===== config.mk =====
export PLATFORM = ihp-sg13g2
export DESIGN_NAME = demux12_reg
export DESIGN_NICKNAME = d
export VERILOG_FILES = /design/src/rtl/demux12_reg.sv
export SDC_FILE = /design/constraint.sdc
export NUM_CORES = 1
export LEC_CHECK = 0
export BUFFER_PORTS_ARGS = -buffer_cell sg13g2_buf_4
export CAP_MARGIN = 10
export CELL_PAD_IN_SITES_DETAIL_PLACEMENT = 0
export CELL_PAD_IN_SITES_GLOBAL_PLACEMENT = 1
export CORE_MARGIN = 20
export CORE_UTILIZATION = 43
export DETAILED_ROUTE_END_ITERATION = 12
export GPL_ROUTABILITY_DRIVEN = 0
export PLACE_DENSITY_LB_ADDON = 0.1
export SLEW_MARGIN = 15
export SYNTH_ARGS = -nofsm -noshare
export SYNTH_HDL_FRONTEND = slang
export SYNTH_SLANG_ARGS = --single-unit
export TNS_END_PERCENT = 50

===== constraint.sdc =====
create_clock -name clk -period 3.4 [get_ports clk]
set_input_delay 0.68 -clock clk [delete_from_list [all_inputs] [get_ports clk]]
set_output_delay 0.68 -clock clk [all_outputs]
set_load 0.005 [all_outputs]

===== src/rtl/demux12_reg.sv =====
// -----------------------------------------------------------------------------
// demux12_reg
// Registered 1:2 demultiplexer with valid/ready handshakes.
//
// One source stream is steered to output A (in_sel=0) or output B (in_sel=1).
// Each output has a one-entry holding register. A stalled consumer only blocks
// words aimed at its own channel. The steering choice is sampled with the word.
// A per-output counter tracks completed output handshakes. The counters wrap
// modulo 2^CNT_W.
//
// Parameters
//   WIDTH     data width of in_data / a_data / b_data
//   CNT_W     width of the per-output transfer counters
//
// Ports
//   clk       rising-edge clock
//   rst_n     asynchronous active-low reset
//   in_valid  source presents a word on in_data
//   in_ready  source word is accepted when in_valid & in_ready (combinational)
//   in_data   source word
//   in_sel    destination of the source word: 0 -> A, 1 -> B
//   a_valid   A holding register full
//   a_ready   A consumer takes the word when a_valid & a_ready
//   a_data    A holding register
//   b_valid   B holding register full
//   b_ready   B consumer takes the word when b_valid & b_ready
//   b_data    B holding register
//   a_count   completed A output handshakes, mod 2^CNT_W
//   b_count   completed B output handshakes, mod 2^CNT_W
// -----------------------------------------------------------------------------
module demux12_reg #(
    parameter int WIDTH = 32,
    parameter int CNT_W = 16
) (
    input  logic             clk,
    input  logic             rst_n,

    input  logic             in_valid,
    output logic             in_ready,
    input  logic [WIDTH-1:0] in_data,
    input  logic             in_sel,

    output logic             a_valid,
    input  logic             a_ready,
    output logic [WIDTH-1:0] a_data,

    output logic             b_valid,
    input  logic             b_ready,
    output logic [WIDTH-1:0] b_data,

    output logic [CNT_W-1:0] a_count,
    output logic [CNT_W-1:0] b_count
);

    // A slot can take a new word when it is empty or its current word leaves
    // on this same edge. That makes one word per cycle per channel possible.
    logic a_room;
    logic b_room;
    logic load_a;
    logic load_b;
    logic drain_a;
    logic drain_b;

    assign a_room  = !a_valid || a_ready;
    assign b_room  = !b_valid || b_ready;

    // NOTE: in_ready depends only on the selected slot, never on in_valid.
    // A source may therefore wait for ready before raising valid without
    // forming a combinational loop.
    assign in_ready = in_sel ? b_room : a_room;

    assign load_a  = in_valid && in_ready && !in_sel;
    assign load_b  = in_valid && in_ready &&  in_sel;
    assign drain_a = a_valid && a_ready;
    assign drain_b = b_valid && b_ready;

    // Channel A holding register and transfer counter.
    // NOTE: state is updated with non-blocking assignments only, so every
    // register samples pre-edge values regardless of statement order.
    always_ff @(posedge clk or negedge rst_n) begin
        if (!rst_n) begin
            a_valid <= 1'b0;
            a_data  <= '0;
            a_count <= '0;
        end else begin
            if (load_a) begin
                // A load wins over a simultaneous drain, so the slot stays full.
                a_valid <= 1'b1;
                a_data  <= in_data;
            end else if (drain_a) begin
                // Data is deliberately left in place when the slot empties.
                a_valid <= 1'b0;
            end
            if (drain_a) begin
                a_count <= a_count + 1'b1;
            end
        end
    end

    // Channel B holding register and transfer counter, mirror of channel A.
    always_ff @(posedge clk or negedge rst_n) begin
        if (!rst_n) begin
            b_valid <= 1'b0;
            b_data  <= '0;
            b_count <= '0;
        end else begin
            if (load_b) begin
                b_valid <= 1'b1;
                b_data  <= in_data;
            end else if (drain_b) begin
                b_valid <= 1'b0;
            end
            if (drain_b) begin
                b_count <= b_count + 1'b1;
            end
        end
    end

endmodule


Word-level counts from Yosys, hierarchy flattened. Index checks and enable logic that the tools add are counted.

Memories: 0. Bits in latches: 0. Output and inout bits: 99. Memory bits (read-only): 0. RAM bits: 0. Register bits: 98.

Add/sub/neg operators: 2. Multiply operators: 0. Div/mod/pow operators: 0. Multiplexer cells: 5. Equality and inequality tests: 0. Shift operators: 0. Reduce and logical (&&, ||, !) cells: 12. Order comparisons: 0. Bitwise operators: 0.

Operator list (number): 16-bit by 1-bit adder with 16-bit output (second input constant) (2); 1-bit logical AND (5); 1-bit two-way mux (5); 2-bit nonzero test (2); 1-bit logical NOT (3); 1-bit logical OR (2).

Logic depth before layout (Yosys ltp). Gate-level depths: netlist of run 1.

Depth after elaboration: 6. Gate-level depth with buffers: 6. Depth with buffers taken out: 4.

Worst setup path after synthesis of run 1. Ideal clock, no wire load.

Path kind: in2out. Start point: input b_ready. End point: output in_ready. Path slack: 1824 ps. Cell stages on the path: 2. Arrival: 896 ps. Cell sequence: nand2b_1 mux2_1.

Longest elaborated chain between the ends: 2.

Ends and longest elaborated chain: from (decl) (RTL line 48) `input logic b_ready,`; 1-bit logical OR (RTL line 65) `assign b_room = !b_valid || b_ready;`; 1-bit two-way mux (RTL line 70) `assign in_ready = in_sel ? b_room : a_room;`; to (decl) (RTL line 39) `output logic in_ready,`.

Every way passes these cells.

Worst setup path in the final report of run 1.
Start point: input a_ready. End point: output in_ready.

Longest elaborated chain between the ends: 2.

Ends and longest elaborated chain: from (decl) (RTL line 44) `input logic a_ready,`; 1-bit logical OR (RTL line 64) `assign a_room = !a_valid || a_ready;`; 1-bit two-way mux (RTL line 70).

Every way passes these cells.

==> results of run 1 <==
## layer usage
layer | vias up | GRT usage
Metal3 | 3 | 0.115
Metal1 | 1348 | -
Metal2 | 1062 | 0.155
Metal5 | - | 0
Metal4 | 0 | 0
## cells by family (layout without fill, tap and decap cells)
family / Yosys count / count (layout) / synth area share
buf+inv: 12 / 196 / 0.0113
flops: 98 / 98 / 0.681
xor+xnor: 32 / 32 / 0.0659
simple gates: 53 / 53 / 0.0749
mux: 65 / 65 / 0.167
## sequential cells by signal, indices dropped and copies added, names as in the netlist
| name | count |
|---|---|
| a_count | 16 |
| a_data | 32 |
| a_valid | 1 |
| b_count | 16 |
| b_data | 32 |
| b_valid | 1 |
## power groups by stage
| stage | clock (mW) | sequential (mW) | combinational, mW |
|---|---|---|---|
| after floorplan | 0 | 1.89 | 0.133 |
| after global placement | 0 | 1.92 | 0.443 |
| after detailed placement | 0 | 1.92 | 0.449 |
| after CTS | 0.661 | 1.90 | 0.448 |
| after global routing | 0.704 | 1.92 | 0.474 |
| final | 0.646 | 1.90 | 0.438 |
## worst max-delay path: stages
cell and delay [ns]:
sg13g2_buf_4 0.07, sg13g2_nand2b_1 0.13, sg13g2_mux2_1 0.15, sg13g2_buf_4 0.09
## layout make-up
class | count | area, sq um
multi-input combinational | 150 | 2170
clock inverter | 14 | 76.2
timing repair buffer | 161 | 2160
sequential | 98 | 4800
fill | 779 | 6310
clock buffer | 17 | 392
inverter | 4 | 21.8
## synth_stat cells, drive strengths merged, types with 2 or more instances
master,n,share of area
dfrbpq,98,0.68
mux2,65,0.17
xnor2,26,0.054
nand2,16,0.016
nand3,10,0.013
nand4,10,0.015
buf,8,0.0082
xor2,6,0.012
inv,4,0.0031
nor2,4,0.0041
nor4,4,0.012
and4,2,0.0041
nand2b,2,0.0026
nor3,2,0.0026
## worst min-delay path by stage
stage	endpoint	cells after the start	slack, ns	startpoint
2_1_floorplan	a_count[15]	1	0.27	a_count[15]
3_3_place_gp	b_count[15]	1	0.28	b_count[15]
3_5_place_dp	a_count[15]	1	0.28	a_count[15]
4_1_cts	a_count[15]	1	0.29	a_count[15]
5_1_grt	a_count[15]	1	0.30	a_count[15]
6_report	b_count[15]	1	0.29	b_count[15]
==> metrics.txt, run 1 <==
setup slack of the most critical reg-to-reg path=2.10 ns; DR DRC count=0; number of antenna-violating nets in the routed design=0; pins over their slew limit=0; relative slew slack=0.868; Max Used Layer=Metal4; worst flop-to-flop path startpoint=a_valid; number of max-fanout violations in the final report=1; Tightest Pin Transition=0.332 ns; setup repair after global routing missed its margin=false; share of power burned in the clock network=0.216; DR vias=2,413; Setup Crit Path Kind=in2out; largest net degree at the start of global routing=17; n_taps=0; post-DP HPWL=about 11,000 um; number of placed I/O pins=around 140; number of instances in the synthesized netlist=260; Metal3 wirelength from detailed routing=6580 um; Metal2 wire length=6800 um; Peak Freq=560 MHz; post-CTS setup buffer count=0; worst setup path start=a_ready; buffers added on ports=136; number of register bits inferred by synthesis=98; Post-Route Setup TNS=0 ns; logic gate share of total power=0.147; number of design-rule violations left by the first detailed-router iteration=66; reported net switching power=0.518 mW; Setup Skew=around 0.0046 ns; Power Dens Cells=310 nW/um^2; clock buffer count from CTS=17; total grt overflow=0; worst reg-to-reg path cell count=5; # resized after CTS=0; fraction of layout instances using a drive strength above 1=0.354; number of non-filler instances in the completed layout=444; dpl ws=between 1.5 and 2 ns; commonest cells after routing, fill and taps aside=sg13g2_buf_4 (137), sg13g2_dfrbpq_1 (98), sg13g2_mux2_1 (65), sg13g2_xnor2_1 (26), sg13g2_buf_1 (25); peak ir drop on the vdd network=approximately 6600 uV; end of the critical path=in_ready; final wirelength=13,400 um; synthesized area per cell=approximately 27 sq um; minimum clock period after layout=~1.8 ns; smallest setup slack after layout=1.61 ns; area of the placeable core=approximately 16,000 sq um; fraction of power spent switching nets=0.174; number of clock sinks seen by CTS=just under 100; fraction of the yosys area taken by sequential cells=0.681; clock-pin slew reported for the worst setup and hold paths after clock tree synthesis=around 0.040 ns; number of global-route vias before repair=~2.8k; crit path launch type=input port; cell area after synthesis=around 7000 sq um; hold_buf cts=0; initial cell density of the core=0.443; Wirelength per Cell=~30 um; Inst Count DP=413; capturing element type of the critical path=output port; TritonCTS clock tree=done; number of max-cap violations=0; die span in x=about 170 um; final setup violation count=0; violations in the final reports=max-fanout violations; required time at the endpoint of the critical path=~2.7 ns; part of the total power dissipated in sequential elements=0.637; final non-filler cell area=9620 sq um; first-pass GRT wire length=20,400 um; final worst-path cycle share=0.526; via density per instance=between 5 and 6; antenna violations before repair=0; global-route usage over all layers=0.0663; std cell rows=33; clock latency on the worst-skew pair=0.33 ns; worst hold margin=0.286 ns; length of routed Metal4 wiring=roughly 10 um; Root Driver=sg13g2_buf_4; area of the die=28,200 sq um; final standard cell utilization of the core=0.604; Synth-to-Final Area Change=36.4%; number of antenna diodes=0; run status=finished with violations; internal power=2.47 mW; worst endpoint data arrival time=1.11 ns; destination of the worst register-to-register timing path=a_data[23]; CTS HTree Levels=4; maximum fanout along the worst path=5; path class of the lowest-slack min-delay path=reg2reg; standard cell area after detailed placement=9150 sq um; Synth Flop Type=sg13g2_dfrbpq_1; number of different library cells in the post-synthesis netlist=17; leading cell type in the layout, fill and taps excluded=sg13g2_buf_4; Total Nets Final=between 400 and 500; cell leakage power=477 nW; Die Ht=168 um; overall power consumption=2.98 mW; Hold Vio Cnt, Final=0; first drt pass iteration count=4; post-synth net total=298; deepest clock path buffer count=2; yosys warns=1
(Power assumes the default switching activity.)
==> inputs of run 2 (changes only) <==
--- a/config.mk
+++ b/config.mk
@@ -5,12 +5,13 @@
 export SDC_FILE = /design/constraint.sdc
 export NUM_CORES = 1
 export LEC_CHECK = 0
+export ABC_AREA = 1
 export BUFFER_PORTS_ARGS = -buffer_cell sg13g2_buf_4
 export CAP_MARGIN = 10
 export CELL_PAD_IN_SITES_DETAIL_PLACEMENT = 0
 export CELL_PAD_IN_SITES_GLOBAL_PLACEMENT = 1
 export CORE_MARGIN = 20
-export CORE_UTILIZATION = 43
+export CORE_UTILIZATION = 40
 export DETAILED_ROUTE_END_ITERATION = 12
 export GPL_ROUTABILITY_DRIVEN = 0
 export PLACE_DENSITY_LB_ADDON = 0.1
==> constraint.sdc (replaced) <==
create_clock -name clk -period 1.7 [get_ports clk]
set_input_delay 0.34 -clock clk [delete_from_list [all_inputs] [get_ports clk]]
set_output_delay 0.34 -clock clk [all_outputs]
set_load 0.005 [all_outputs]
==> run 2 against run 1 <==
Power rose by 96%. Via count rose by 25%. Critical endpoint is now a_count[15]. Non-clock buffer count rose by 20. Clock skew rose by 0.0020 ns. Sequential share of layout area fell by 1.4 points. Flip-flop and latch count did not move. The run still ends with max-fanout violations unresolved. Combinational power rose by 85%.
==> metrics.txt, run 2 <==
run status=finished with violations; violations in the final reports=max-fanout violations; commonest cells after routing, fill and taps aside=sg13g2_buf_4 (137), sg13g2_dfrbpq_1 (98), sg13g2_nand2_1 (76), sg13g2_inv_1 (69), sg13g2_o21ai_1 (67); post-synth net total=425; worst hold margin=0.192 ns; worst endpoint data arrival time=1.65 ns; hold_buf cts=0; reported net switching power=1.07 mW; leading cell type in the layout, fill and taps excluded=sg13g2_buf_4; clock-pin slew reported for the worst setup and hold paths after clock tree synthesis=around 0.040 ns; number of placed I/O pins=between 100 and 150; number of global-route vias before repair=~3.3k; capturing element type of the critical path=register; fraction of power spent switching nets=0.183; initial cell density of the core=0.420; internal power=4.78 mW; Power Dens Cells=591 nW/um^2; number of register bits inferred by synthesis=98; logic gate share of total power=0.139; overall power consumption=5.85 mW; required time at the endpoint of the critical path=~1.9 ns; Hold Vio Cnt, Final=0; final worst-path cycle share=0.845; n_taps=0; # resized after CTS=0; post-synth top area cell=sg13g2_dfrbpq_1; number of different library cells in the post-synthesis netlist=19; Setup Crit Path Kind=reg2reg; crit path launch type=register; Setup Skew=~0.0066 ns; clock buffer count from CTS=17; Root Driver=sg13g2_buf_4; main area contributors after synthesis=sg13g2_dfrbpq_1 (66%), sg13g2_o21ai_1 (8.4%), sg13g2_nand2_1 (7.6%); post-synthesis compound-gate area fraction=0.0928; synthesized-area fraction occupied by xor and xnor cells=0.0402; peak ir drop on the vdd network=11,800 uV; maximum fanout along the worst path=5; share of Yosys cell area claimed by the top area cell type=0.664; synthesized area per cell=about 19 sq um; number of max-fanout violations in the final report=1; final wirelength=~15,000 um; fraction of layout instances using a drive strength above 1=0.285; Total Nets Final=611; Post-Route Setup TNS=0 ns; yosys warns=1; area of the placeable core=approximately 17,000 sq um; Die Ht=174 um; slowest CP cell=sg13g2_dfrbpq_1; biggest cell delay along the critical path=approximately 0.23 ns; std cell rows=34; most numerous cell on the critical path=sg13g2_nor3_2; share of power burned in the clock network=0.224; mux contribution to synthesized area=0.00251; clock latency on the worst-skew pair=0.34 ns; final setup violation count=0; fraction of the yosys area taken by sequential cells=0.664; cell area after synthesis=7230 sq um; area of the die=between 30,000 and 40,000 sq um; Top Registers=a_data (32), b_data (32); number of clock sinks seen by CTS=98; top cells by count, synth=sg13g2_dfrbpq_1 (98), sg13g2_nand2_1 (76), sg13g2_o21ai_1 (67); global-route usage over all layers=0.0665; largest net degree at the start of global routing=17; share of synthesized cell area in and, or, nand and nor gates=0.142; Tightest Pin Transition=~0.24 ns; post-DP HPWL=12,200 um; number of instances in the synthesized netlist=387; first-pass GRT wire length=22,700 um; die span in x=174 um; path class of the lowest-slack min-delay path=in2reg; number of max-cap violations=0; Synth Flop Type=sg13g2_dfrbpq_1; Peak Freq=about 700 MHz; Metal2 wire length=8020 um; total grt overflow=0; length of routed Metal4 wiring=54 um; pins over their slew limit=0; number of antenna-violating nets in the routed design=0; relative slew slack=0.905; Wirelength per Cell=~25 um; post-CTS setup buffer count=0; number of design-rule violations left by the first detailed-router iteration=73; first drt pass iteration count=4; cell leakage power=approximately 530 nW; ordered cell list for the critical path=nand2_2 -> nor3_2 -> nand4_1 -> nor3_2 -> nand3_1 -> nor3_2 -> nand3_1 -> xnor2_1; Metal3 wirelength from detailed routing=6600 um; part of the total power dissipated in sequential elements=0.637; final standard cell utilization of the core=0.575; deepest clock path buffer count=2; setup repair after global routing missed its margin=false; largest family of logic cells by synthesized area=simple AND/OR/NAND/NOR gates; TritonCTS clock tree=done; Synth-to-Final Area Change=36.9%; antenna violations before repair=0; DR DRC count=0; minimum clock period after layout=1.44 ns; buffers added on ports=136; number of antenna diodes=0; DR vias=3,025; via density per instance=5.17; setup slack of the most critical reg-to-reg path=between 0.2 and 0.3 ns; most common cell in the netlist=sg13g2_dfrbpq_1; CTS HTree Levels=4
run 2: cell count changes in the layout (fill, tap and decap cells not counted), moves of 6 or more:
cell / change
sg13g2_xnor2_1: -10
sg13g2_buf_1: +19
sg13g2_nor2b_1: +9
sg13g2_inv_1: +51
sg13g2_o21ai_1: +67
sg13g2_nand2_1: +60
sg13g2_a21oi_1: +7
sg13g2_mux2_1: -64
sg13g2_nor3_2: +6
run 2: path summary, 6_finish.rpt:
check / to / cells after the start / start
max in group asynchronous: a_count[15] / 3 / rst_n
setup reg to reg: a_count[15] / 8 / a_count[1]
min in group asynchronous: b_data[25] / 1 / rst_n
hold / removal: b_data[25] / 3 / in_data[25]
hold reg to reg: b_count[15] / 1 / b_count[15]
setup / recovery: a_count[15] / 8 / a_count[1]
run 2: logic make-up after synthesis:
logic type,after synthesis
compound gates,74
xor+xnor,20
buf+inv,72
flops,98
mux,1
simple gates,122
run 2: per-layer routing:
layer / GRT usage / vias up / share of wire
Metal5: 0 / - / 0
Metal4: 0 / 0 / 0.0037
Metal1: - / 1699 / -
Metal2: 0.166 / 1315 / 0.55
Metal3: 0.107 / 11 / 0.45
run 2: stage by stage:
stage / cells / area (sq um) / worst slack [ns]
final: 585 / 9900 / 0.264
after global routing: 585 / 9900 / 0.139
after CTS: 585 / 9900 / 0.262
after detailed placement: 554 / 9430 / 0.125
after global placement: 554 / 9430 / 0.161
after floorplan: 387 / 7230 / 0.268
run 2: cell type report:
| cell class | count | area [sq um] |
|---|---|---|
| fill | 920 | 7310 |
| sequential | 98 | 4800 |
| timing repair buffer | 181 | 2300 |
| multi-input combinational | 217 | 2000 |
| clock buffer | 17 | 392 |
| inverter | 58 | 325 |
| clock inverter | 14 | 76.2 |
run 2: power by group through the flow:
stage | clock (mW) | sequential, mW | combinational, mW
after floorplan | 0 | 3.72 | 0.239
after global placement | 0 | 3.76 | 0.830
after detailed placement | 0 | 3.76 | 0.840
after CTS | 1.34 | 3.73 | 0.842
after global routing | 1.42 | 3.76 | 0.902
final | 1.31 | 3.73 | 0.812
run 2: critical path, delay by kind of cell (launching register included):
family | cells | cell delay [ns]
xor+xnor | 1 | 0.11
flops | 1 | 0.23
simple gates | 7 | 0.97
==> inputs of run 3 (changes only) <==
--- a/config.mk
+++ b/config.mk
@@ -11,7 +11,7 @@
 export CELL_PAD_IN_SITES_DETAIL_PLACEMENT = 0
 export CELL_PAD_IN_SITES_GLOBAL_PLACEMENT = 1
 export CORE_MARGIN = 20
-export CORE_UTILIZATION = 40
+export CORE_UTILIZATION = 36
 export DETAILED_ROUTE_END_ITERATION = 12
 export GPL_ROUTABILITY_DRIVEN = 0
 export PLACE_DENSITY_LB_ADDON = 0.1
==> constraint.sdc (replaced) <==
create_clock -name clk -period 1.22 [get_ports clk]
set_input_delay 0.244 -clock clk [delete_from_list [all_inputs] [get_ports clk]]
set_output_delay 0.244 -clock clk [all_outputs]
set_load 0.005 [all_outputs]
==> run 3 against run 2 <==
The flow still finishes with violations (max-fanout violations). Combinational power rose by 56%. Utilization shrank 2.8 points. Design area up 6.1%. Sequential power up 38%. Die area is 8.5% higher. Cell count grew 3.8%. Flip-flop and latch count is the same. Largest power group unchanged. Highest routed layer unchanged.
==> metrics.txt, run 3 (synthesis gave the netlist of run 2 again) <==
run status=finished with violations; violations in the final reports=max-fanout violations; buffers added on ports=~140; Power Dens Cells=slightly below 900 nW/um^2; worst reg-to-reg path cell count=8; largest net degree at the start of global routing=17; worst flop-to-flop path startpoint=b_count[3]; Hold Path Origin=in_data[23]; overall power consumption=9.40 mW; die span in x=182 um; first drt pass iteration count=6; worst endpoint data arrival time=0.93 ns; Hold Vio Cnt, Final=0; dpl ws=-0.0468 ns; area of the die=33,000 sq um; hold path cells=3; initial cell density of the core=0.377; clock buffer count from CTS=17; Total Nets Final=633; TritonCTS clock tree=done; maximum fanout along the worst path=3; crit path launch type=register; minimum clock period after layout=1.18 ns; pins over their slew limit=0; peak ir drop on the vdd network=12,700 uV; number of placed I/O pins=137; final worst-path cycle share=0.964; smallest setup slack after layout=around 0.043 ns; Top Registers=a_data (32), b_data (32); cell leakage power=628 nW; final setup violation count=0; number of max-fanout violations in the final report=1; Post-Route Setup TNS=0 ns; global-route usage over all layers=0.0636; standard cell area after detailed placement=about 9600 sq um; area of the placeable core=19,200 sq um; Setup Skew=between 0.002 and 0.003 ns; total grt overflow=0; number of antenna diodes=0; relative slew slack=0.912; number of global-route vias before repair=3,414; number of antenna-violating nets in the routed design=0; Filler Cells Inserted=1,060; antenna violations before repair=0; Worst Hold Path EP=b_data[23]; n_taps=0; Inst Count DP=571; Synth-to-Final Area Change=45.2%; Setup Crit Path Kind=reg2out; number of clock sinks seen by CTS=98; number of non-filler instances in the completed layout=607; Wirelength per Cell=25.0 um; number of design-rule violations left by the first detailed-router iteration=99; setup slack of the most critical reg-to-reg path=0.05 ns; commonest cells after routing, fill and taps aside=sg13g2_buf_4 (139), sg13g2_dfrbpq_1 (93), sg13g2_nand2_1 (76), sg13g2_inv_1 (67), sg13g2_o21ai_1 (67); DR DRC count=0; final standard cell utilization of the core=0.547; clock-pin slew reported for the worst setup and hold paths after clock tree synthesis=0.03 ns; setup repair after global routing missed its margin=true; final non-filler cell area=10,500 sq um; worst setup path start=b_valid; leading cell type in the layout, fill and taps excluded=sg13g2_buf_4; first-pass GRT wire length=23,500 um; path class of the lowest-slack min-delay path=in2reg; via density per instance=5.14; post-DP HPWL=12,400 um; Die Ht=182 um; clock latency on the worst-skew pair=0.29 ns; required time at the endpoint of the critical path=0.98 ns; std cell rows=36; fraction of layout instances using a drive strength above 1=0.323; deepest clock path buffer count=2; Root Driver=sg13g2_buf_8; destination of the worst register-to-register timing path=b_count[15]; Tightest Pin Transition=0.220 ns; DR vias=3,121; worst hold margin=0.137 ns; capturing element type of the critical path=output port; Peak Freq=850 MHz; number of max-cap violations=0; CTS HTree Levels=4; final wirelength=15,200 um
run 3: cell count changes in the layout (fill, tap and decap cells not counted), moves of 3 or more:
cell	delta
sg13g2_buf_1	+3
sg13g2_buf_16	+16
sg13g2_buf_2	+16
sg13g2_buf_8	-15
sg13g2_dfrbpq_1	-5
sg13g2_dfrbpq_2	+5
sg13g2_nor3_1	-3
sg13g2_nor3_2	+3
run 3: per-layer routing:
metal,vias up,global-route usage,wire [um]
Metal3,13,0.104,6980
Metal2,1372,0.156,8180
Metal5,-,0,0
Metal1,1736,-,-
Metal4,0,0,39
run 3: cell type report:
class,instances,area [sq um],share of cell area
sequential,98,4810,0.458
clock inverter,14,76.2,0.00726
clock buffer,17,749,0.0714
multi-input combinational,217,2020,0.193
inverter,58,328,0.0313
timing repair buffer,203,2510,0.239
run 3: worst max-delay path by stage:
stage / to / slack [ns] / cells past startpoint
after floorplan: b_count[15] / -0.12 / 8
after global placement: b_count[15] / -0.02 / 9
after detailed placement: a_count[15] / -0.05 / 9
after CTS: in_ready / 0.007 / 4
after global routing: a_count[15] / -0.12 / 8
final: in_ready / 0.04 / 4
run 3: timing repair:
action	CTS	global route
endpoints found under the setup margin	1	10
pin swaps	0	2
cloned	0	0
setup buffers	1	4
hold buffers	0	0
gates resized for setup	0	13
run 3: critical path, stage by stage (launching register included):
cell and delay (ns):
sg13g2_dfrbpq_1 0.21, sg13g2_nand2b_1 0.11, sg13g2_buf_1 0.10, sg13g2_mux2_1 0.13
sg13g2_buf_4 0.08
run 3: power by group:
group	switching [mW]	total (mW)	internal [mW]
Clock	0.973	2.97	2.00
Sequential	0.202	5.16	4.96
Combinational	0.516	1.27	0.753
